This design was run with a modified .lib file in place of the original IHP SG13G2 PDK's. Gate delays, capacitances and power were changed (see the excerpt below), so these are not the results of the original IHP SG13G2. The PDK's .lef, .gds and wire RC files are unchanged.

## src/rtl/mandel_job_scheduler_pkg.sv

```systemverilog
// Shared constants and state type for the Mandelbrot job scheduler.
// Frame geometry defaults, bus widths and the scheduler FSM states.
package mandel_pkg;

    localparam int H_DISPLAY    = 640;
    localparam int V_DISPLAY    = 480;
    localparam int FRAME_PIXELS = H_DISPLAY * V_DISPLAY;

    localparam int ADDR_W  = 19;
    localparam int COLOR_W = 8;

    typedef enum logic [1:0] {
        IDLE,
        RUN,
        DRAIN,
        DONE
    } state_e;

endpackage

```

## src/rtl/mandel_job_scheduler_if.sv

```systemverilog
// Job dispatch, result return and frame-memory write bus.
// master: scheduler side; slave: calc units plus frame memory.
interface mandel_job_scheduler_if #(
    parameter int NUM_UNITS = 4,
    parameter int ADDR_W    = mandel_pkg::ADDR_W,
    parameter int COLOR_W   = mandel_pkg::COLOR_W
);

    logic [NUM_UNITS-1:0]         job_valid;
    logic [NUM_UNITS-1:0]         job_ready;
    logic [9:0]                   job_x;
    logic [9:0]                   job_y;
    logic [ADDR_W-1:0]            job_addr;
    logic [NUM_UNITS-1:0]         res_valid;
    logic [NUM_UNITS-1:0]         res_ready;
    logic [NUM_UNITS*ADDR_W-1:0]  res_addr;
    logic [NUM_UNITS*COLOR_W-1:0] res_color;
    logic                         mem_we;
    logic [ADDR_W-1:0]            mem_addr;
    logic [COLOR_W-1:0]           mem_wdata;

    modport master (
        output job_valid, job_x, job_y, job_addr,
        output res_ready, mem_we, mem_addr, mem_wdata,
        input  job_ready, res_valid, res_addr, res_color
    );

    modport slave (
        input  job_valid, job_x, job_y, job_addr,
        input  res_ready, mem_we, mem_addr, mem_wdata,
        output job_ready, res_valid, res_addr, res_color
    );

endinterface

```

## src/rtl/mandel_job_scheduler_rr_arbiter.sv

```systemverilog
// Round-robin arbiter: one-hot grant over req_i searching from ptr.
// Ports: req_i requests, advance_i moves ptr past winner, grant_o.
module rr_arbiter #(
    parameter int N = 4
) (
    input  logic         clk,
    input  logic         reset,
    input  logic [N-1:0] req_i,
    input  logic         advance_i,
    output logic [N-1:0] grant_o
);

    localparam int PW = (N > 1) ? $clog2(N) : 1;

    logic [PW-1:0] ptr_q;
    logic [PW-1:0] ptr_d;
    logic [PW-1:0] sel;
    logic          found;

    always_comb begin
        grant_o = '0;
        found   = 1'b0;
        sel     = ptr_q;
        for (int i = 0; i < N; i++) begin
            if (!found && req_i[(int'(ptr_q) + i) % N]) begin
                found = 1'b1;
                sel   = PW'((int'(ptr_q) + i) % N);
            end
        end
        if (found) grant_o[sel] = 1'b1;

        ptr_d = ptr_q;
        if (advance_i && found) begin
            ptr_d = (sel == PW'(N - 1)) ? '0 : sel + PW'(1);
        end
    end

    always_ff @(posedge clk or posedge reset) begin
        if (reset) ptr_q <= '0;
        else       ptr_q <= ptr_d;
    end

endmodule

```

## src/rtl/mandel_job_scheduler.sv

```systemverilog
// Hands pixel jobs to ready calc units and arbitrates their results
// onto the frame-memory write port. Ports: clk, reset, start, busy,
// done, bus (job offer, result grant, memory write).
module mandel_job_scheduler #(
    parameter int H_DISPLAY = mandel_pkg::H_DISPLAY,
    parameter int V_DISPLAY = mandel_pkg::V_DISPLAY,
    parameter int NUM_UNITS = 4,
    parameter int ADDR_W    = mandel_pkg::ADDR_W,
    parameter int COLOR_W   = mandel_pkg::COLOR_W
) (
    input  logic clk,
    input  logic reset,
    input  logic start,
    output logic busy,
    output logic done,
    mandel_job_scheduler_if.master bus
);

    import mandel_pkg::*;

    localparam int                NPIX   = H_DISPLAY * V_DISPLAY;
    localparam logic [ADDR_W-1:0] LAST_A = ADDR_W'(NPIX - 1);
    localparam logic [ADDR_W-1:0] A_ONE  = ADDR_W'(1);
    localparam logic [ADDR_W:0]   NPIX_C = (ADDR_W + 1)'(NPIX);
    localparam logic [ADDR_W:0]   C_ONE  = (ADDR_W + 1)'(1);
    localparam logic [9:0]        X_LAST = 10'(H_DISPLAY - 1);

    state_e               state_q, state_d;
    logic [9:0]           x_q, x_d;
    logic [9:0]           y_q, y_d;
    logic [ADDR_W-1:0]    addr_q, addr_d;
    logic [ADDR_W:0]      wcnt_q, wcnt_d;
    logic                 we_q, we_d;
    logic [ADDR_W-1:0]    maddr_q, maddr_d;
    logic [COLOR_W-1:0]   mdata_q, mdata_d;

    logic [NUM_UNITS-1:0] job_req, job_gnt;
    logic [NUM_UNITS-1:0] res_req, res_gnt;
    logic                 dispatch_en, wb_en;
    logic                 job_xfer, res_xfer;
    logic [ADDR_W-1:0]    wb_addr;
    logic [COLOR_W-1:0]   wb_color;

    assign dispatch_en = (state_q == RUN);
    assign wb_en       = (state_q == RUN) || (state_q == DRAIN);

    // Gating the requests keeps both grants zero outside their states,
    // so results stay held in the units rather than being dropped.
    assign job_req  = bus.job_ready & {NUM_UNITS{dispatch_en}};
    assign res_req  = bus.res_valid & {NUM_UNITS{wb_en}};
    assign job_xfer = |job_gnt;
    assign res_xfer = |res_gnt;

    rr_arbiter #(.N(NUM_UNITS)) u_job_arb (
        .clk       (clk),
        .reset     (reset),
        .req_i     (job_req),
        .advance_i (job_xfer),
        .grant_o   (job_gnt)
    );

    rr_arbiter #(.N(NUM_UNITS)) u_res_arb (
        .clk       (clk),
        .reset     (reset),
        .req_i     (res_req),
        .advance_i (res_xfer),
        .grant_o   (res_gnt)
    );

    always_comb begin
        wb_addr  = '0;
        wb_color = '0;
        for (int k = 0; k < NUM_UNITS; k++) begin
            if (res_gnt[k]) begin
                wb_addr  = bus.res_addr[k*ADDR_W +: ADDR_W];
                wb_color = bus.res_color[k*COLOR_W +: COLOR_W];
            end
        end
    end

    always_comb begin
        state_d = state_q;
        x_d     = x_q;
        y_d     = y_q;
        addr_d  = addr_q;
        wcnt_d  = wcnt_q;
        we_d    = res_xfer;
        maddr_d = maddr_q;
        mdata_d = mdata_q;

        if (res_xfer) begin
            maddr_d = wb_addr;
            mdata_d = wb_color;
        end
        if (we_q) wcnt_d = wcnt_q + C_ONE;

        if (job_xfer) begin
            addr_d = addr_q + A_ONE;
            if (x_q == X_LAST) begin
                x_d = '0;
                y_d = y_q + 10'd1;
            end else begin
                x_d = x_q + 10'd1;
            end
        end

        unique case (state_q)
            IDLE, DONE: begin
                if (start) begin
                    state_d = RUN;
                    x_d     = '0;
                    y_d     = '0;
                    addr_d  = '0;
                    wcnt_d  = '0;
                end
            end
            RUN: begin
                if (job_xfer && addr_q == LAST_A) state_d = DRAIN;
            end
            DRAIN: begin
                // Leave on the final write so done shows the next cycle.
                if (we_q && (wcnt_q + C_ONE) == NPIX_C) state_d = DONE;
            end
            default: state_d = IDLE;
        endcase
    end

    always_ff @(posedge clk or posedge reset) begin
        if (reset) begin
            state_q <= IDLE;
            x_q     <= '0;
            y_q     <= '0;
            addr_q  <= '0;
            wcnt_q  <= '0;
            we_q    <= 1'b0;
            maddr_q <= '0;
            mdata_q <= '0;
        end else begin
            state_q <= state_d;
            x_q     <= x_d;
            y_q     <= y_d;
            addr_q  <= addr_d;
            wcnt_q  <= wcnt_d;
            we_q    <= we_d;
            maddr_q <= maddr_d;
            mdata_q <= mdata_d;
        end
    end

    assign busy          = wb_en;
    assign done          = (state_q == DONE);
    assign bus.job_valid = job_gnt;
    assign bus.job_x     = x_q;
    assign bus.job_y     = y_q;
    assign bus.job_addr  = addr_q;
    assign bus.res_ready = res_gnt;
    assign bus.mem_we    = we_q;
    assign bus.mem_addr  = maddr_q;
    assign bus.mem_wdata = mdata_q;

endmodule

```

## src/flat_wrapper.sv

```systemverilog
// flat-port wrapper written by rule: the top's interface ports become plain ports
module mandel_job_scheduler_flat import mandel_pkg::*;
#(
    parameter int H_DISPLAY = mandel_pkg::H_DISPLAY,
    parameter int V_DISPLAY = mandel_pkg::V_DISPLAY,
    parameter int NUM_UNITS = 4,
    parameter int ADDR_W    = mandel_pkg::ADDR_W,
    parameter int COLOR_W   = mandel_pkg::COLOR_W
)
  (clk, reset, start, busy, done, bus_job_valid, bus_job_x, bus_job_y, bus_job_addr, bus_res_ready, bus_mem_we, bus_mem_addr, bus_mem_wdata, bus_job_ready, bus_res_valid, bus_res_addr, bus_res_color);
  mandel_job_scheduler_if #(.NUM_UNITS(NUM_UNITS), .ADDR_W(ADDR_W), .COLOR_W(COLOR_W)) bus_i ();
  input  logic clk;
  input  logic reset;
  input  logic start;
  output logic busy;
  output logic done;
  output wire logic [$bits(bus_i.job_valid)-1:0] bus_job_valid;
  output wire logic [$bits(bus_i.job_x)-1:0] bus_job_x;
  output wire logic [$bits(bus_i.job_y)-1:0] bus_job_y;
  output wire logic [$bits(bus_i.job_addr)-1:0] bus_job_addr;
  output wire logic [$bits(bus_i.res_ready)-1:0] bus_res_ready;
  output wire logic [$bits(bus_i.mem_we)-1:0] bus_mem_we;
  output wire logic [$bits(bus_i.mem_addr)-1:0] bus_mem_addr;
  output wire logic [$bits(bus_i.mem_wdata)-1:0] bus_mem_wdata;
  input wire logic [$bits(bus_i.job_ready)-1:0] bus_job_ready;
  input wire logic [$bits(bus_i.res_valid)-1:0] bus_res_valid;
  input wire logic [$bits(bus_i.res_addr)-1:0] bus_res_addr;
  input wire logic [$bits(bus_i.res_color)-1:0] bus_res_color;
  assign bus_job_valid = bus_i.job_valid;
  assign bus_job_x = bus_i.job_x;
  assign bus_job_y = bus_i.job_y;
  assign bus_job_addr = bus_i.job_addr;
  assign bus_res_ready = bus_i.res_ready;
  assign bus_mem_we = bus_i.mem_we;
  assign bus_mem_addr = bus_i.mem_addr;
  assign bus_mem_wdata = bus_i.mem_wdata;
  assign bus_i.job_ready = bus_job_ready;
  assign bus_i.res_valid = bus_res_valid;
  assign bus_i.res_addr = bus_res_addr;
  assign bus_i.res_color = bus_res_color;
  mandel_job_scheduler #(.H_DISPLAY(H_DISPLAY), .V_DISPLAY(V_DISPLAY), .NUM_UNITS(NUM_UNITS), .ADDR_W(ADDR_W), .COLOR_W(COLOR_W)) u_core (.clk(clk), .reset(reset), .start(start), .busy(busy), .done(done), .bus(bus_i));
endmodule
```

## config.mk

```make
export PLATFORM = ihp-sg13g2
export DESIGN_NAME = mandel_job_scheduler_flat
export DESIGN_NICKNAME = d
export VERILOG_FILES = /design/src/rtl/mandel_job_scheduler_pkg.sv /design/src/rtl/mandel_job_scheduler_if.sv /design/src/rtl/mandel_job_scheduler_rr_arbiter.sv /design/src/rtl/mandel_job_scheduler.sv /design/src/flat_wrapper.sv
export SDC_FILE = /design/constraint.sdc
export NUM_CORES = 1
export LEC_CHECK = 0
export ABC_AREA = 1
export BUFFER_PORTS_ARGS = -buffer_cell sg13g2_buf_2
export CAP_MARGIN = 20
export CORE_AREA = 20 20 244 136
export DETAILED_ROUTE_END_ITERATION = 16
export DIE_AREA = 0 0 264 156
export LIB_FILES = /design/modified/sg13g2_stdcell_typ_1p20V_25C.lib
export SKIP_CTS_REPAIR_TIMING = 1
export SYNTH_ARGS = -nofsm -noshare
export SYNTH_HDL_FRONTEND = slang
export SYNTH_SLANG_ARGS = --single-unit
export TNS_END_PERCENT = 20
```

## constraint.sdc

```tcl
create_clock -name clk -period 4.61 [get_ports clk]
set_clock_uncertainty 0.1 [all_clocks]
set_input_delay 0.2305 -clock clk [delete_from_list [all_inputs] [get_ports clk]]
set_output_delay 0.2305 -clock clk [all_outputs]
set_load 0.005 [all_outputs]
```

## ihp-sg13g2_excerpts/config.mk

```make
# Some lines of ihp-sg13g2/config.mk
# A value set with ?= is a default, which the design's own settings replace.
export DONT_USE_CELLS += \
sg13g2_lgcp_1 \
sg13g2_sighold \
sg13g2_slgcp_1 \
sg13g2_dfrbp_2
export IO_PLACER_V ?= Metal2
export IO_PLACER_H ?= Metal3
export CORE_MARGIN ?= 17.5
export PLACE_DENSITY ?= 0.65
export MIN_ROUTING_LAYER    ?= Metal2
export MAX_ROUTING_LAYER    ?= Metal5
```

## ihp-sg13g2_excerpts/tech.lef

```lef
# Some lines of ihp-sg13g2/lef/sg13g2_tech.lef
LAYER Metal1
  TYPE ROUTING ;
  DIRECTION HORIZONTAL ;
  PITCH 0.42 ;
  WIDTH 0.16 ;
END Metal1
LAYER Metal2
  TYPE ROUTING ;
  DIRECTION VERTICAL ;
  PITCH 0.48 ;
  WIDTH 0.20 ;
END Metal2
LAYER Metal3
  TYPE ROUTING ;
  DIRECTION HORIZONTAL ;
  PITCH 0.42 ;
  WIDTH 0.20 ;
END Metal3
LAYER Metal4
  TYPE ROUTING ;
  DIRECTION VERTICAL ;
  PITCH 0.48 ;
  WIDTH 0.20 ;
END Metal4
LAYER Metal5
  TYPE ROUTING ;
  DIRECTION HORIZONTAL ;
  PITCH 0.42 ;
  WIDTH 0.20 ;
END Metal5
# Some lines of ihp-sg13g2/lef/sg13g2_stdcell.lef
SITE CoreSite
  CLASS CORE ;
  SIZE 0.48 BY 3.78 ;
END CoreSite
```

## ihp-sg13g2_excerpts/setRC.tcl

```tcl
# Some lines of ihp-sg13g2/setRC.tcl
# kohm/um and pF/um, for estimates until the routed wires are extracted.
set_layer_rc -layer Metal2 -resistance 2.53519E-03 -capacitance 1.69121E-04
set_layer_rc -layer Metal3 -resistance 1.54329E-03 -capacitance 1.82832E-04
set_layer_rc -layer Metal4 -resistance 6.31424E-04 -capacitance 1.66454E-04
set_layer_rc -layer Metal5 -resistance 6.84051E-04 -capacitance 8.57431E-05
set_wire_rc -signal -resistance 2.07259E-03 -capacitance 1.73072E-04
set_wire_rc -clock -resistance 2.48603E-03 -capacitance 1.44812E-04
```

## ihp-sg13g2_excerpts/modified/cells.lib

```liberty
/* Modified .lib (not the original IHP SG13G2 values) */
/* An excerpt, not the whole library; the values are the modified ones that the flow read. It holds,
   for a selection of cell families, the type with the most instances after synthesis. Some cells of
   the worst setup path after layout are included. Some of that path's arcs have their delay table,
   with only the index points near the path's slews and loads. Where several tables fit an arc's
   edges, the slowest sets its delay; tables that set no delay on this path are left out. Further
   tables are examples, with their first few index points only. Other cells, attributes and tables
   are omitted. */
/* /design/modified/sg13g2_stdcell_typ_1p20V_25C.lib (modified) */
library (sg13g2_stdcell_typ_1p20V_25C) {
  delay_model : table_lookup;
  capacitive_load_unit (1,pf);
  leakage_power_unit : "1pW";
  time_unit : "1ns";
  voltage_unit : "1V";
  input_threshold_pct_fall : 50;
  input_threshold_pct_rise : 50;
  nom_voltage : 1.2;
  output_threshold_pct_fall : 50;
  output_threshold_pct_rise : 50;
  slew_lower_threshold_pct_fall : 20;
  slew_lower_threshold_pct_rise : 20;
  slew_upper_threshold_pct_fall : 80;
  slew_upper_threshold_pct_rise : 80;
  power_lut_template (POWER_7x7ds1) {
    variable_1 : input_transition_time;
    variable_2 : total_output_net_capacitance;
  }
  lu_table_template (TIMING_DELAY_7x7ds1) {
    variable_1 : input_net_transition;
    variable_2 : total_output_net_capacitance;
  }
  power_lut_template (passive_POWER_7x1ds1) {
    variable_1 : input_transition_time;
  }
  cell (sg13g2_a21o_1) {
    area : 12.7008;
    cell_leakage_power : 246.942;
    pin (X) {
      direction : "output";
      function : "((A1*A2)+B1)";
      max_capacitance : 0.3;
    }
    pin (A1) {
      direction : "input";
      capacitance : 0.00350568;
      rise_capacitance : 0.00349587;
      fall_capacitance : 0.0035155;
    }
    pin (A2) {
      direction : "input";
      capacitance : 0.00362147;
      rise_capacitance : 0.00367829;
      fall_capacitance : 0.00356463;
    }
    pin (B1) {
      direction : "input";
      capacitance : 0.0033948;
      rise_capacitance : 0.00347779;
      fall_capacitance : 0.00331183;
    }
  }
  cell (sg13g2_a221oi_1) {
    area : 14.5152;
    pin (Y) {
      direction : "output";
      function : "!((A1*A2)+(B1*B2)+C1)";
      max_capacitance : 0.3;
      timing () {
        related_pin : "C1";
        timing_sense : negative_unate;
        timing_type : combinational;
        when : "(!A1 * !A2 * B1 * !B2)";
        cell_fall (TIMING_DELAY_7x7ds1) {
          index_1 ("0.0186, 0.0966");
          index_2 ("0.001, 0.0234, 0.039");
          values ( \
            "0.0349809, 0.106556, 0.154743", \
            "0.0698422, 0.171306, 0.223354" \
          );
        }
      }
    }
    pin (A1) {
      direction : "input";
      capacitance : 0.00382685;
      rise_capacitance : 0.00379421;
      fall_capacitance : 0.00385949;
    }
    pin (A2) {
      direction : "input";
      capacitance : 0.00387319;
      rise_capacitance : 0.00393548;
      fall_capacitance : 0.00381091;
    }
    pin (B1) {
      direction : "input";
      capacitance : 0.00377264;
      rise_capacitance : 0.00376191;
      fall_capacitance : 0.00378338;
    }
    pin (B2) {
      direction : "input";
      capacitance : 0.00389656;
      rise_capacitance : 0.00397997;
      fall_capacitance : 0.00381316;
    }
    pin (C1) {
      direction : "input";
      capacitance : 0.00368411;
      rise_capacitance : 0.00378405;
      fall_capacitance : 0.00358417;
    }
  }
  cell (sg13g2_buf_1) {
    area : 7.2576;
    cell_leakage_power : 132.38;
    pin (X) {
      direction : "output";
      function : "A";
      max_capacitance : 0.3;
      timing () {
        related_pin : "A";
        timing_sense : positive_unate;
        timing_type : combinational;
        cell_rise (TIMING_DELAY_7x7ds1) {
          index_1 ("0.3294, 0.6408, 1.263");
          index_2 ("0.039, 0.0648");
          values ( \
            "0.418516, 0.540255", \
            "0.496599, 0.618183", \
            "0.608945, 0.729558" \
          );
        }
      }
    }
    pin (A) {
      direction : "input";
      capacitance : 0.00269343;
      rise_capacitance : 0.00272835;
      fall_capacitance : 0.00265852;
    }
  }
  cell (sg13g2_dfrbpq_1) {
    area : 48.9888;
    cell_leakage_power : 1005.72;
    pin (Q) {
      direction : "output";
      function : "IQ";
      max_capacitance : 0.3;
      timing () {
        related_pin : "CLK";
        timing_sense : non_unate;
        timing_type : rising_edge;
        cell_rise (TIMING_DELAY_7x7ds1) {
          index_1 ("0.0186, 0.0966");
          index_2 ("0.001, 0.0234, 0.039");
          values ( \
            "0.206332, 0.292454, 0.349631", \
            "0.255926, 0.342807, 0.400137" \
          );
        }
      }
    }
    pin (CLK) {
      direction : "input";
      capacitance : 0.00285277;
      rise_capacitance : 0.00305843;
      fall_capacitance : 0.00261283;
      internal_power () {
        rise_power (passive_POWER_7x1ds1) {
          index_1 ("0.0186, 0.0966, 0.174");
          values ( \
            "0.013919, 0.0134322, 0.0134655" \
          );
        }
      }
    }
    pin (D) {
      direction : "input";
      capacitance : 0.00146221;
      rise_capacitance : 0.00145182;
      fall_capacitance : 0.00147261;
    }
    pin (RESET_B) {
      direction : "input";
      capacitance : 0.00523926;
      rise_capacitance : 0.00524949;
      fall_capacitance : 0.00523073;
    }
    ff (IQ,IQN) {
      clear : "RESET_B'";
      clocked_on : "CLK";
      next_state : "D";
    }
  }
  cell (sg13g2_inv_1) {
    area : 5.4432;
    cell_leakage_power : 120.966;
    pin (Y) {
      direction : "output";
      function : "!(A)";
      max_capacitance : 0.3;
      timing () {
        related_pin : "A";
        timing_sense : negative_unate;
        timing_type : combinational;
        cell_rise (TIMING_DELAY_7x7ds1) {
          index_1 ("0.0186, 0.0966, 0.174");
          index_2 ("0.001, 0.0234");
          values ( \
            "0.0199478, 0.08235", \
            "0.0386384, 0.123558", \
            "0.0479755, 0.156199" \
          );
        }
      }
      internal_power () {
        related_pin : "A";
        rise_power (POWER_7x7ds1) {
          index_1 ("0.0186, 0.0966");
          index_2 ("0.001, 0.0234, 0.039");
          values ( \
            "0.00177649, 0.00228446, 0.00227748", \
            "0.00177597, 0.00200169, 0.00209139" \
          );
        }
      }
    }
    pin (A) {
      direction : "input";
      capacitance : 0.00321154;
      rise_capacitance : 0.0032695;
      fall_capacitance : 0.0031536;
    }
  }
  cell (sg13g2_nand2_1) {
    area : 7.2576;
    cell_leakage_power : 160.866;
    pin (Y) {
      direction : "output";
      function : "!(A*B)";
      max_capacitance : 0.3;
      timing () {
        related_pin : "B";
        timing_sense : negative_unate;
        timing_type : combinational;
        cell_fall (TIMING_DELAY_7x7ds1) {
          index_1 ("0.0186, 0.0966, 0.174");
          index_2 ("0.0234, 0.039");
          values ( \
            "0.130739, 0.195696", \
            "0.168361, 0.234119", \
            "0.200286, 0.269282" \
          );
        }
      }
      internal_power () {
        related_pin : "B";
        rise_power (POWER_7x7ds1) {
          index_1 ("0.0186, 0.0966");
          index_2 ("0.001, 0.0234");
          values ( \
            "0.00245523, 0.00264093", \
            "0.00226322, 0.00246959" \
          );
        }
      }
    }
    pin (A) {
      direction : "input";
      capacitance : 0.00406916;
      rise_capacitance : 0.00412797;
      fall_capacitance : 0.00401035;
    }
    pin (B) {
      direction : "input";
      capacitance : 0.00419915;
      rise_capacitance : 0.0043654;
      fall_capacitance : 0.00403288;
    }
  }
  cell (sg13g2_nor2_1) {
    area : 7.2576;
    cell_leakage_power : 84.582;
    pin (Y) {
      direction : "output";
      function : "!(A+B)";
      max_capacitance : 0.3;
      timing () {
        related_pin : "B";
        timing_sense : negative_unate;
        timing_type : combinational;
        cell_rise (TIMING_DELAY_7x7ds1) {
          index_1 ("0.0186, 0.0966, 0.174, 0.3294");
          index_2 ("0.0234, 0.039, 0.0648, 0.108");
          values ( \
            "0.246789, 0.379226, 0.597089, 0.962024", \
            "0.298686, 0.43127, 0.649972, 1.01552", \
            "0.34758, 0.482056, 0.700653, 1.06611", \
            "0.433453, 0.581832, 0.807383, 1.17371" \
          );
        }
      }
    }
    pin (A) {
      direction : "input";
      capacitance : 0.00459143;
      rise_capacitance : 0.00454839;
      fall_capacitance : 0.00463446;
    }
    pin (B) {
      direction : "input";
      capacitance : 0.00440778;
      rise_capacitance : 0.00451908;
      fall_capacitance : 0.00429646;
    }
  }
  cell (sg13g2_o21ai_1) {
    area : 9.072;
    cell_leakage_power : 243.149;
    pin (Y) {
      direction : "output";
      function : "!((A1+A2)*B1)";
      max_capacitance : 0.3;
      timing () {
        related_pin : "A2";
        timing_sense : negative_unate;
        timing_type : combinational;
        cell_rise (TIMING_DELAY_7x7ds1) {
          index_1 ("0.0186, 0.0966, 0.174");
          index_2 ("0.001, 0.0234");
          values ( \
            "0.0660867, 0.244491", \
            "0.0993241, 0.284751", \
            "0.122652, 0.324078" \
          );
        }
      }
    }
    pin (A1) {
      direction : "input";
      capacitance : 0.0034727;
      rise_capacitance : 0.00356811;
      fall_capacitance : 0.00337729;
    }
    pin (A2) {
      direction : "input";
      capacitance : 0.00344082;
      rise_capacitance : 0.00363337;
      fall_capacitance : 0.00324827;
    }
    pin (B1) {
      direction : "input";
      capacitance : 0.00330592;
      rise_capacitance : 0.00339861;
      fall_capacitance : 0.00321323;
    }
  }
  cell (sg13g2_xnor2_1) {
    area : 14.5152;
    cell_leakage_power : 204.505;
    pin (Y) {
      direction : "output";
      function : "!(A^B)";
      max_capacitance : 0.3;
      timing () {
        related_pin : "B";
        timing_sense : positive_unate;
        timing_type : combinational;
        when : "A";
        cell_rise (TIMING_DELAY_7x7ds1) {
          index_1 ("0.0186, 0.0966");
          index_2 ("0.001, 0.0234, 0.039");
          values ( \
            "0.12321, 0.244162, 0.321644", \
            "0.181599, 0.305278, 0.383481" \
          );
        }
      }
    }
    pin (A) {
      direction : "input";
      capacitance : 0.00674615;
      rise_capacitance : 0.00678598;
      fall_capacitance : 0.00670632;
    }
    pin (B) {
      direction : "input";
      capacitance : 0.00610597;
      rise_capacitance : 0.00613153;
      fall_capacitance : 0.00608041;
    }
  }
}
```

The following results are with the modified .lib, not the original.
Word-level counts from Yosys, hierarchy flattened
Index checks and enable logic that the tools add are counted.
{"block": "classes", "muxes": 70, "n_reduce_logical": 30, "bitwise_logic": 8, "magnitude_cmp": 12, "add_sub_neg": 12, "eq_ne": 11}
{"cell": "19-bit two-way mux", "count": 7}
{"cell": "10-bit two-way mux", "count": 8}
{"cell": "20-bit two-way mux", "count": 3}
{"cell": "8-bit two-way mux", "count": 4}
{"cell": "3-bit by 4-bit less-than comparator with 1-bit output (second input constant)", "count": 6}
{"cell": "1-bit two-way mux", "count": 24}
{"cell": "2-bit two-way mux", "count": 11}
{"cell": "10-bit by 1-bit adder with 10-bit output (second input constant)", "count": 2}
{"cell": "20-bit by 1-bit adder with 20-bit output (second input constant)", "count": 1}
{"cell": "20-bit by 19-bit equality test with 1-bit output (second input constant)", "count": 1}
{"cell": "19-bit by 1-bit adder with 19-bit output (second input constant)", "count": 1}
{"cell": "19-bit equality test (second input constant)", "count": 1}
{"cell": "1-bit binary-select mux with 2-bit select", "count": 8}
{"cell": "2-bit OR reduction", "count": 7}
{"cell": "1-bit logical AND", "count": 12}
{"cell": "2-bit by 3-bit less-than comparator with 1-bit output (second input constant)", "count": 4}
{"cell": "10-bit equality test (second input constant)", "count": 1}
{"cell": "2-bit by 1-bit adder with 2-bit output (second input constant)", "count": 4}
{"cell": "2-bit adder (second input constant)", "count": 4}
{"cell": "4-bit AND", "count": 2}
{"cell": "2-bit equality test (second input constant)", "count": 4}
{"cell": "4-bit two-way mux", "count": 2}
{"cell": "4-bit OR reduction", "count": 2}
{"cell": "1-bit AND (first input constant)", "count": 6}
{"cell": "9 further kinds", "count": 18}
{"block": "word_totals", "elab_cells": 153, "out_inout_bits": 77, "input_bits": 119, "register_bits": 93}

Logic depth before layout (Yosys ltp)
{"block": "logic_depth", "ltp_word": 24, "mapped_depth": 28}

Hierarchy
From an unflattened synthesis, not the netlist that was laid out.
{"block": "unflattened", "hier_cells": 836, "area_unflattened_um2": 10607.0}
{"mod": "mandel_job_scheduler", "seq_area_each_um2": 4360.0, "cells_per_inst": 682, "area_each_um2": 9046.6, "instances": 1}
{"mod": "rr_arbiter", "seq_area_each_um2": 98.0, "cells_per_inst": 77, "area_each_um2": 780.2, "instances": 2}

Worst setup path before layout
No wires, ideal clock.
{"block": "synth_path", "path_type": "register to register", "from": "register u_core.state_q[0]", "to": "register u_core.addr_q[18] (netlist: u_core.bus.job_addr[18])", "path_buffers": 2, "stages_incl_launch_ff": 26, "slack_ps": 1650, "required_ps": 4356, "arrival_time_ps": 2706, "cell_sequence": "dfrbpq_1 -> buf_8 -> nand2_2 -> inv_2 -> nand3_1 -> nand2_2 -> nand2_2 -> nand2_2 -> inv_2 -> nand4_1 -> buf_8 -> nand4_1 -> inv_2 -> nand4_1 -> inv_2 -> nand4_1 -> inv_2 -> nand4_1 -> inv_4 -> nand4_1 -> inv_2 -> nand3_1 -> inv_1 -> nand3_1 -> nand3_1 -> inv_1"}
{"block": "synth_between", "elab_chain_len": 23, "word_cells_on_any_way": 39, "cone_classes": "order compare: 2; eq/ne: 2; mux: 24; bitwise: 1; reduce/logical: 10"}
{"item": "start: declaration", "line": "mandel_job_scheduler.sv:28", "text": "state_e state_q, state_d;"}
{"item": "start signal: assignment", "line": "mandel_job_scheduler.sv:139", "text": "state_q <= state_d;"}
{"item": "2-bit by 1-bit equality test with 1-bit output", "line": "mandel_job_scheduler.sv:44", "text": "assign dispatch_en = (state_q == RUN);"}
{"item": "4-bit AND", "line": "mandel_job_scheduler.sv:49", "text": "assign job_req = bus.job_ready & {NUM_UNITS{dispatch_en}};"}
{"item": "1-bit binary-select mux with 2-bit select", "line": "mandel_job_scheduler_rr_arbiter.sv:25", "text": "if (!found && req_i[(int'(ptr_q) + i) % N]) begin"}
{"item": "1-bit two-way mux (not written as such)", "line": "mandel_job_scheduler_rr_arbiter.sv:25"}
{"item": "1-bit two-way mux", "line": "mandel_job_scheduler_rr_arbiter.sv:25"}
{"item": "1-bit zero test", "line": "mandel_job_scheduler_rr_arbiter.sv:25"}
{"item": "1-bit logical AND", "line": "mandel_job_scheduler_rr_arbiter.sv:25"}
{"item": "1-bit two-way mux", "line": "mandel_job_scheduler_rr_arbiter.sv:25"}
{"item": "(+8 left out)"}
{"item": "1-bit two-way mux (not written as such)", "line": "mandel_job_scheduler_rr_arbiter.sv:30", "text": "if (found) grant_o[sel] = 1'b1;"}
{"item": "1-bit demux with 2-bit select", "line": "mandel_job_scheduler_rr_arbiter.sv:30"}
{"item": "4-bit two-way mux", "line": "mandel_job_scheduler_rr_arbiter.sv:30"}
{"item": "4-bit OR reduction", "line": "mandel_job_scheduler.sv:51", "text": "assign job_xfer = |job_gnt;"}
{"item": "19-bit two-way mux", "line": "mandel_job_scheduler.sv:97", "text": "if (job_xfer) begin"}
{"item": "19-bit two-way mux", "line": "mandel_job_scheduler.sv:109", "text": "if (start) begin"}
{"item": "19-bit two-way mux *", "line": "mandel_job_scheduler.sv:107", "text": "unique case (state_q)"}
{"item": "via u_core.addr_d[18]", "line": "mandel_job_scheduler.sv:31", "text": "logic [ADDR_W-1:0] addr_q, addr_d;"}
{"item": "end signal: assignment", "line": "mandel_job_scheduler.sv:142", "text": "addr_q <= addr_d;"}
{"item": "end: declaration", "line": "mandel_job_scheduler.sv:31"}
Mark *: on every way through the listed nets, which the timed path passes. The rest lies on a longest branch. The select of a mux whose other input is x is not followed.
A chain may end at the register's enable or synchronous reset.

Worst setup path after layout
{"block": "layout_path", "from": "register u_core.state_q[1]", "to": "register u_core.maddr_q[7] (netlist: u_core.bus.mem_addr[7])"}
{"block": "layout_between", "elab_chain_len": 24, "word_cells_on_any_way": 39, "cone_classes": "order compare: 2; eq/ne: 2; mux: 25; bitwise: 1; reduce/logical: 9"}
{"item": "2-bit by 1-bit equality test with 1-bit output or 2-bit equality test (tied branches)", "line": "mandel_job_scheduler.sv:45", "text": "assign wb_en = (state_q == RUN) || (state_q == DRAIN);"}
{"item": "1-bit logical OR *", "line": "mandel_job_scheduler.sv:45"}
{"item": "4-bit AND *", "line": "mandel_job_scheduler.sv:50", "text": "assign res_req = bus.res_valid & {NUM_UNITS{wb_en}};"}
{"item": "1-bit binary-select mux with 2-bit select", "line": "mandel_job_scheduler_rr_arbiter.sv:25"}
{"item": "1-bit two-way mux (not written as such)", "line": "mandel_job_scheduler_rr_arbiter.sv:25"}
{"item": "1-bit two-way mux", "line": "mandel_job_scheduler_rr_arbiter.sv:25"}
{"item": "1-bit zero test", "line": "mandel_job_scheduler_rr_arbiter.sv:25"}
{"item": "1-bit logical AND", "line": "mandel_job_scheduler_rr_arbiter.sv:25"}
{"item": "(+5 left out)"}
{"item": "1-bit logical AND", "line": "mandel_job_scheduler_rr_arbiter.sv:25"}
{"item": "2-bit two-way mux", "line": "mandel_job_scheduler_rr_arbiter.sv:25"}
{"item": "2-bit by 3-bit less-than comparator with 1-bit output (not written as such) or 2-bit by 1-bit >= comparator with 1-bit output (tied branches)", "line": "mandel_job_scheduler_rr_arbiter.sv:30"}
{"item": "1-bit logical AND (not written as such)", "line": "mandel_job_scheduler_rr_arbiter.sv:30"}
{"item": "1-bit two-way mux (not written as such)", "line": "mandel_job_scheduler_rr_arbiter.sv:30"}
{"item": "1-bit demux with 2-bit select", "line": "mandel_job_scheduler_rr_arbiter.sv:30"}
{"item": "4-bit two-way mux *", "line": "mandel_job_scheduler_rr_arbiter.sv:30"}
{"item": "19-bit two-way mux (4 in a row)", "line": "mandel_job_scheduler.sv:74", "text": "if (res_gnt[k]) begin"}
{"item": "end signal: assignment", "line": "mandel_job_scheduler.sv:145", "text": "maddr_q <= maddr_d;"}
{"item": "end: declaration", "line": "mandel_job_scheduler.sv:34", "text": "logic [ADDR_W-1:0] maddr_q, maddr_d;"}
Mark *: on every way between the ends. The rest lies on a longest branch, timed or not. The select of a mux whose other input is x is not followed.

The excerpt's cells in the synthesized netlist
{"cell": "nand2_1", "count": 212, "total_area_um2": 1538.6}
{"cell": "inv_1", "count": 164, "total_area_um2": 892.7}
{"cell": "dfrbpq_1", "count": 93, "total_area_um2": 4556.0}
{"cell": "o21ai_1", "count": 35, "total_area_um2": 317.5}
{"cell": "buf_1", "count": 13, "total_area_um2": 94.3}
{"cell": "nor2_1", "count": 5, "total_area_um2": 36.3}
{"cell": "xnor2_1", "count": 4, "total_area_um2": 58.1}
{"cell": "a21o_1", "count": 3, "total_area_um2": 38.1}
{"cell": "a221oi_1", "count": 1, "total_area_um2": 14.5}
{"cell": "other types (14)", "count": 241, "total_area_um2": 2373.2}
{"cell": "total", "count": 771, "total_area_um2": 9919.3}

Cell delays on the worst setup path of the routed design
With extracted wires. A load is pins plus wire; the timer also models wire resistance, so a delay can differ from the table's value at that load.
{"block": "layout_path_start", "path_type": "register to register", "launch_clock_arrival_ns": 0.5863}
{"cell": "dfrbpq_1", "arc": "CLK -> Q", "edges": "rise -> rise", "wire_delay_in_ns": 0.0000, "input_transition_ns": 0.0615, "output_load_pF": 0.0232, "arc_delay_ns": 0.3194}
{"cell": "inv_2", "arc": "A -> Y", "edges": "rise -> fall", "wire_delay_in_ns": 0.0001, "input_transition_ns": 0.1326, "output_load_pF": 0.0399, "arc_delay_ns": 0.1145}
{"cell": "nand2_2", "arc": "A -> Y", "edges": "fall -> rise", "wire_delay_in_ns": 0.0003, "input_transition_ns": 0.0936, "output_load_pF": 0.0196, "arc_delay_ns": 0.0760}
{"cell": "nand2_1", "arc": "B -> Y", "edges": "rise -> fall", "wire_delay_in_ns": 0.0002, "input_transition_ns": 0.0679, "output_load_pF": 0.0369, "arc_delay_ns": 0.2107}
{"cell": "nand2_1", "arc": "A -> Y", "edges": "fall -> rise", "wire_delay_in_ns": 0.0005, "input_transition_ns": 0.2194, "output_load_pF": 0.0053, "arc_delay_ns": 0.0830}
{"cell": "inv_1", "arc": "A -> Y", "edges": "rise -> fall", "wire_delay_in_ns": 0.0001, "input_transition_ns": 0.0667, "output_load_pF": 0.0107, "arc_delay_ns": 0.0598}
{"cell": "nand2_1", "arc": "A -> Y", "edges": "fall -> rise", "wire_delay_in_ns": 0.0001, "input_transition_ns": 0.0456, "output_load_pF": 0.0040, "arc_delay_ns": 0.0402}
{"cell": "o21ai_1", "arc": "B1 -> Y", "edges": "rise -> fall", "wire_delay_in_ns": 0.0000, "input_transition_ns": 0.0533, "output_load_pF": 0.0094, "arc_delay_ns": 0.0887}
{"cell": "o21ai_1", "arc": "A2 -> Y", "edges": "fall -> rise", "wire_delay_in_ns": 0.0001, "input_transition_ns": 0.0977, "output_load_pF": 0.0111, "arc_delay_ns": 0.1834}
{"cell": "nand2_1", "arc": "A -> Y", "edges": "rise -> fall", "wire_delay_in_ns": 0.0001, "input_transition_ns": 0.1650, "output_load_pF": 0.0037, "arc_delay_ns": 0.0817}
{"cell": "inv_1", "arc": "A -> Y", "edges": "fall -> rise", "wire_delay_in_ns": 0.0000, "input_transition_ns": 0.0589, "output_load_pF": 0.0097, "arc_delay_ns": 0.0582}
{"cell": "nand2_1", "arc": "A -> Y", "edges": "rise -> fall", "wire_delay_in_ns": 0.0001, "input_transition_ns": 0.0510, "output_load_pF": 0.0087, "arc_delay_ns": 0.0762}
{"cell": "inv_1", "arc": "A -> Y", "edges": "fall -> rise", "wire_delay_in_ns": 0.0001, "input_transition_ns": 0.0753, "output_load_pF": 0.0107, "arc_delay_ns": 0.0675}
{"cell": "nand2_1", "arc": "A -> Y", "edges": "rise -> fall", "wire_delay_in_ns": 0.0000, "input_transition_ns": 0.0576, "output_load_pF": 0.0099, "arc_delay_ns": 0.0844}
{"cell": "nand2_1", "arc": "A -> Y", "edges": "fall -> rise", "wire_delay_in_ns": 0.0001, "input_transition_ns": 0.0860, "output_load_pF": 0.0069, "arc_delay_ns": 0.0639}
{"cell": "xnor2_1", "arc": "B -> Y", "edges": "rise -> rise", "wire_delay_in_ns": 0.0001, "input_transition_ns": 0.0534, "output_load_pF": 0.0080, "arc_delay_ns": 0.1877}
{"cell": "nand2_1", "arc": "A -> Y", "edges": "rise -> fall", "wire_delay_in_ns": 0.0000, "input_transition_ns": 0.1976, "output_load_pF": 0.0100, "arc_delay_ns": 0.1276}
{"cell": "nor2_1", "arc": "B -> Y", "edges": "fall -> rise", "wire_delay_in_ns": 0.0001, "input_transition_ns": 0.0976, "output_load_pF": 0.0419, "arc_delay_ns": 0.4558}
{"cell": "buf_1", "arc": "A -> X", "edges": "rise -> rise", "wire_delay_in_ns": 0.0005, "input_transition_ns": 0.5239, "output_load_pF": 0.0477, "arc_delay_ns": 0.5077}
{"cell": "nand2_1", "arc": "A -> Y", "edges": "rise -> fall", "wire_delay_in_ns": 0.0011, "input_transition_ns": 0.3410, "output_load_pF": 0.0047, "arc_delay_ns": 0.1158}
{"cell": "nand2_1", "arc": "B -> Y", "edges": "fall -> rise", "wire_delay_in_ns": 0.0000, "input_transition_ns": 0.0888, "output_load_pF": 0.0045, "arc_delay_ns": 0.0632}
{"cell": "a221oi_1", "arc": "C1 -> Y", "edges": "rise -> fall", "wire_delay_in_ns": 0.0000, "input_transition_ns": 0.0453, "output_load_pF": 0.0045, "arc_delay_ns": 0.0596}
{"cell": "dlygate4sd3_1", "arc": "A -> X", "edges": "fall -> fall", "wire_delay_in_ns": 0.0000, "input_transition_ns": 0.1869, "output_load_pF": 0.0066, "arc_delay_ns": 0.7868}
{"cell": "nand2_1", "arc": "A -> Y", "edges": "fall -> rise", "wire_delay_in_ns": 0.0001, "input_transition_ns": 0.0795, "output_load_pF": 0.0019, "arc_delay_ns": 0.0432}
{"block": "layout_capture", "arrival_time_ns": 4.5449, "required_ns": 4.9478, "slack_ns": 0.4030}

The following results are with the modified .lib, not the original.
==> flow_metrics.env <==
export IMPL_status="finished, violations left"
export IMPL_violated_checks="fanout limit"
export IMPL_synthesis_yosys_warnings=1
export IMPL_floorplan_rows=29
export IMPL_detailedPlacementHpwl_um=19470
export IMPL_root_buffer="buf_8"
export IMPL_critical_path_endpoint="u_core.bus.mem_addr[7]"
export IMPL_finalCoreUtilization=0.5556
export IMPL_routed_via_count=5795
export IMPL_grt_total_usage=0.07412
export IMPL_critPathKind="flop to flop"
export IMPL_cts_sink_count=93
export IMPL_critical_path_startpoint="u_core.state_q[1]"
export IMPL_setup_viol=0
export IMPL_clk_latency_ps=590
export IMPL_max_slew_violation_count=0
export IMPL_netlist_cell_type_count=23
export IMPL_grt_first_pass_wirelength_um=35870
export IMPL_hold_path_class="input port to flop"
export IMPL_syn_avg_cell_area_um2=12.87
export IMPL_detail_route_vias_per_cell=5.401
export IMPL_finalSetupTns_ps=0
export IMPL_r2r_cells=23
export IMPL_crit_path_max_fanout=8
export IMPL_cp_data_arrival_time_ps=4540
export IMPL_core_area_um2=24520
export IMPL_reg2reg_to="u_core.bus.mem_addr[7]"
export IMPL_slew_headroom=0.7795
export IMPL_drc=0
export IMPL_cts_tree="done"
export IMPL_multi_input_combinational_cell_area_um2=4130
export IMPL_die_w_um=264
export IMPL_mappedNetlistArea_um2=9919
export IMPL_area_delta_synth_final_pct=37.35
export IMPL_average_wire_per_cell_in_the_routed_design_um=23.26
export IMPL_fanout_violations=1
export IMPL_final_hold_violations=0
export IMPL_first_global_vias=5509
export IMPL_worstReg2RegStart="u_core.state_q[1]"
export IMPL_critical_path_required_ps=4950
export IMPL_startpoint_type="flop"
export IMPL_clkTransAtPathRegs_ps=60
export IMPL_leakagePower_nw=852.2
export IMPL_number_of_antenna_violations_at_the_first_check_in_global_routing=0
export IMPL_io_pin_count=196
export IMPL_initial_utilization=0.4045
export IMPL_peakVddDrop_mv=23.51
export IMPL_gp_routability_congestion=0.5969
export IMPL_slew_worst_pin_ps=552.9
export IMPL_post_route_worst_setup_slack_ps=403.0
export IMPL_cts_htree_levels=4
export IMPL_largest_net_degree_at_the_start_of_global_routing=17
export IMPL_tritoncts_num_buffers=17
export IMPL_dp_worst_slack_ps=1039
export IMPL_maxCapViolCount=0
export IMPL_fp_dieArea_um2=41180
export IMPL_postSynthRegisterBits=93
export IMPL_finalCritPeriodShare=0.9126
export IMPL_timing_fmax_ghz=0.2377
export IMPL_die_height_um=156
export IMPL_drt_wl_total_um=24960
export IMPL_totalPowerFinal_mw=6.004
export IMPL_power_per_unit_of_standard_cell_area_nw_per_um2=440.7
export IMPL_timing_reg2reg_setup_slack_ps=400
export IMPL_drt_pre_antenna_iters=4
export IMPL_drive_gt1_frac=0.2237
export IMPL_iter_0_drt_violations=277
export IMPL_taps=0
export IMPL_global_route_overflow_total=0
export IMPL_timing_final_crit_period_ps=4207
export IMPL_cts_path_max_buffers=2
export IMPL_synth_yosys_seq_area_share=0.4593
export IMPL_grt_setup_unrepaired="false"
export IMPL_seq_cell_area_um2=4556
export IMPL_critical_path_endpoint_type="flop"
export IMPL_final_net_count=1191
export IMPL_port_buffer_count=195
export IMPL_fillerInstances=1386
export IMPL_n_antenna_cell=0
export IMPL_worst_hold_slack_ps=209.1
export IMPL_route_antenna_remaining_nets=0
export IMPL_synthCells=771
export IMPL_synth_fp_nets=890
-- Yosys cell counts, drive strengths merged --
master,instances,share of area
buf,23,0.024
nor4,2,0.0022
nand2,223,0.17
nor2,6,0.0048
nand3b,11,0.014
a221oi,1,0.0015
a22oi,1,0.0011
inv,176,0.10
nand2b,53,0.048
nand3,100,0.091
xnor2,4,0.0059
dfrbpq,93,0.46
o21ai,35,0.032
nand4,40,0.044
a21o,3,0.0038
-- layer usage --
layer,part of all wire,global-route usage,routed length (um)
Metal4,0.035,0,881
Metal2,0.56,0.1876,13970
Metal3,0.41,0.1171,10110
Metal5,0,0,0
-- area by class of cell --
class	count	share of cell area
clock buffers	20	0.05700
inverters	176	0.07298
multi-input cells	479	0.3031
flip-flops and latches	93	0.3344
repair buffers	305	0.2325
-- power by group --
group          internal, mW  switching (mW)  total, mW
Combinational          1.59            1.26       2.86
Sequential             1.94           0.154       2.09
Clock                 0.789           0.268       1.06
Total                  4.32            1.69       6.00
-- cell usage in the layout, fill, tap and decap left out, drive strengths merged, types with 2 or more instances in the layout --
cell type    count
nand3b          11
nand4           40
buf            259
nand3          100
nand2b          53
nand2          223
dfrbpq          93
o21ai           35
nor4             2
a21o             3
inv            176
dlygate4sd3     66
nor2             6
xnor2            4
-- critical path: stages (launching register included) --
cell and delay [ps]:
dfrbpq_1 320, inv_2 110, nand2_2 80, nand2_1 210, nand2_1 80, inv_1 60
nand2_1 40, o21ai_1 90, o21ai_1 180, nand2_1 80, inv_1 60, nand2_1 80
inv_1 70, nand2_1 80, nand2_1 60, xnor2_1 190, nand2_1 130, nor2_1 460
buf_1 510, nand2_1 120, nand2_1 60, a221oi_1 60, dlygate4sd3_1 790, nand2_1 40
-- state kept, by name (all words and copies together), names as in the netlist --
name and count:
u_core.wcnt_q 20, u_core.bus.job_addr 19, u_core.bus.mem_addr 19, u_core.bus.job_x 10, u_core.bus.job_y 10, u_core.bus.mem_wdata 8
u_core.state_q 2, u_core.u_job_arb.ptr_q 2, u_core.u_res_arb.ptr_q 2, u_core.bus.mem_we 1
-- per-stage QoR --
| step | cell area [um2] | instances |
|---|---|---|
| global route | 13620 | 1073 |
| detailed placement | 11770 | 987 |
| finish | 13620 | 1073 |
| global placement | 11770 | 987 |
| CTS | 12550 | 1007 |
| floorplan | 9919 | 771 |
-- worst min path at each step --
stage	cells past startpoint	slack, ps	start	endpoint
6_report	7	210	bus_res_valid[1]	u_core.bus.mem_we
5_1_grt	7	260	bus_res_valid[1]	u_core.bus.mem_we
4_1_cts	3	-220	bus_res_addr[70]	u_core.bus.mem_addr[13]
3_5_place_dp	2	270	u_core.bus.mem_addr[7]	u_core.bus.mem_addr[7]
3_3_place_gp	2	270	u_core.bus.mem_addr[7]	u_core.bus.mem_addr[7]
2_1_floorplan	2	260	u_core.bus.mem_addr[7]	u_core.bus.mem_addr[7]
-- logic make-up after synthesis --
family,share of synthesized area
AO/OA/AOI/OAI,0.03841
XOR/XNOR,0.005853
buffers and inverters,0.1244
flip-flops,0.4593
AND/OR/NAND/NOR,0.3721
No activity file was read; power rests on OpenSTA's default activity.
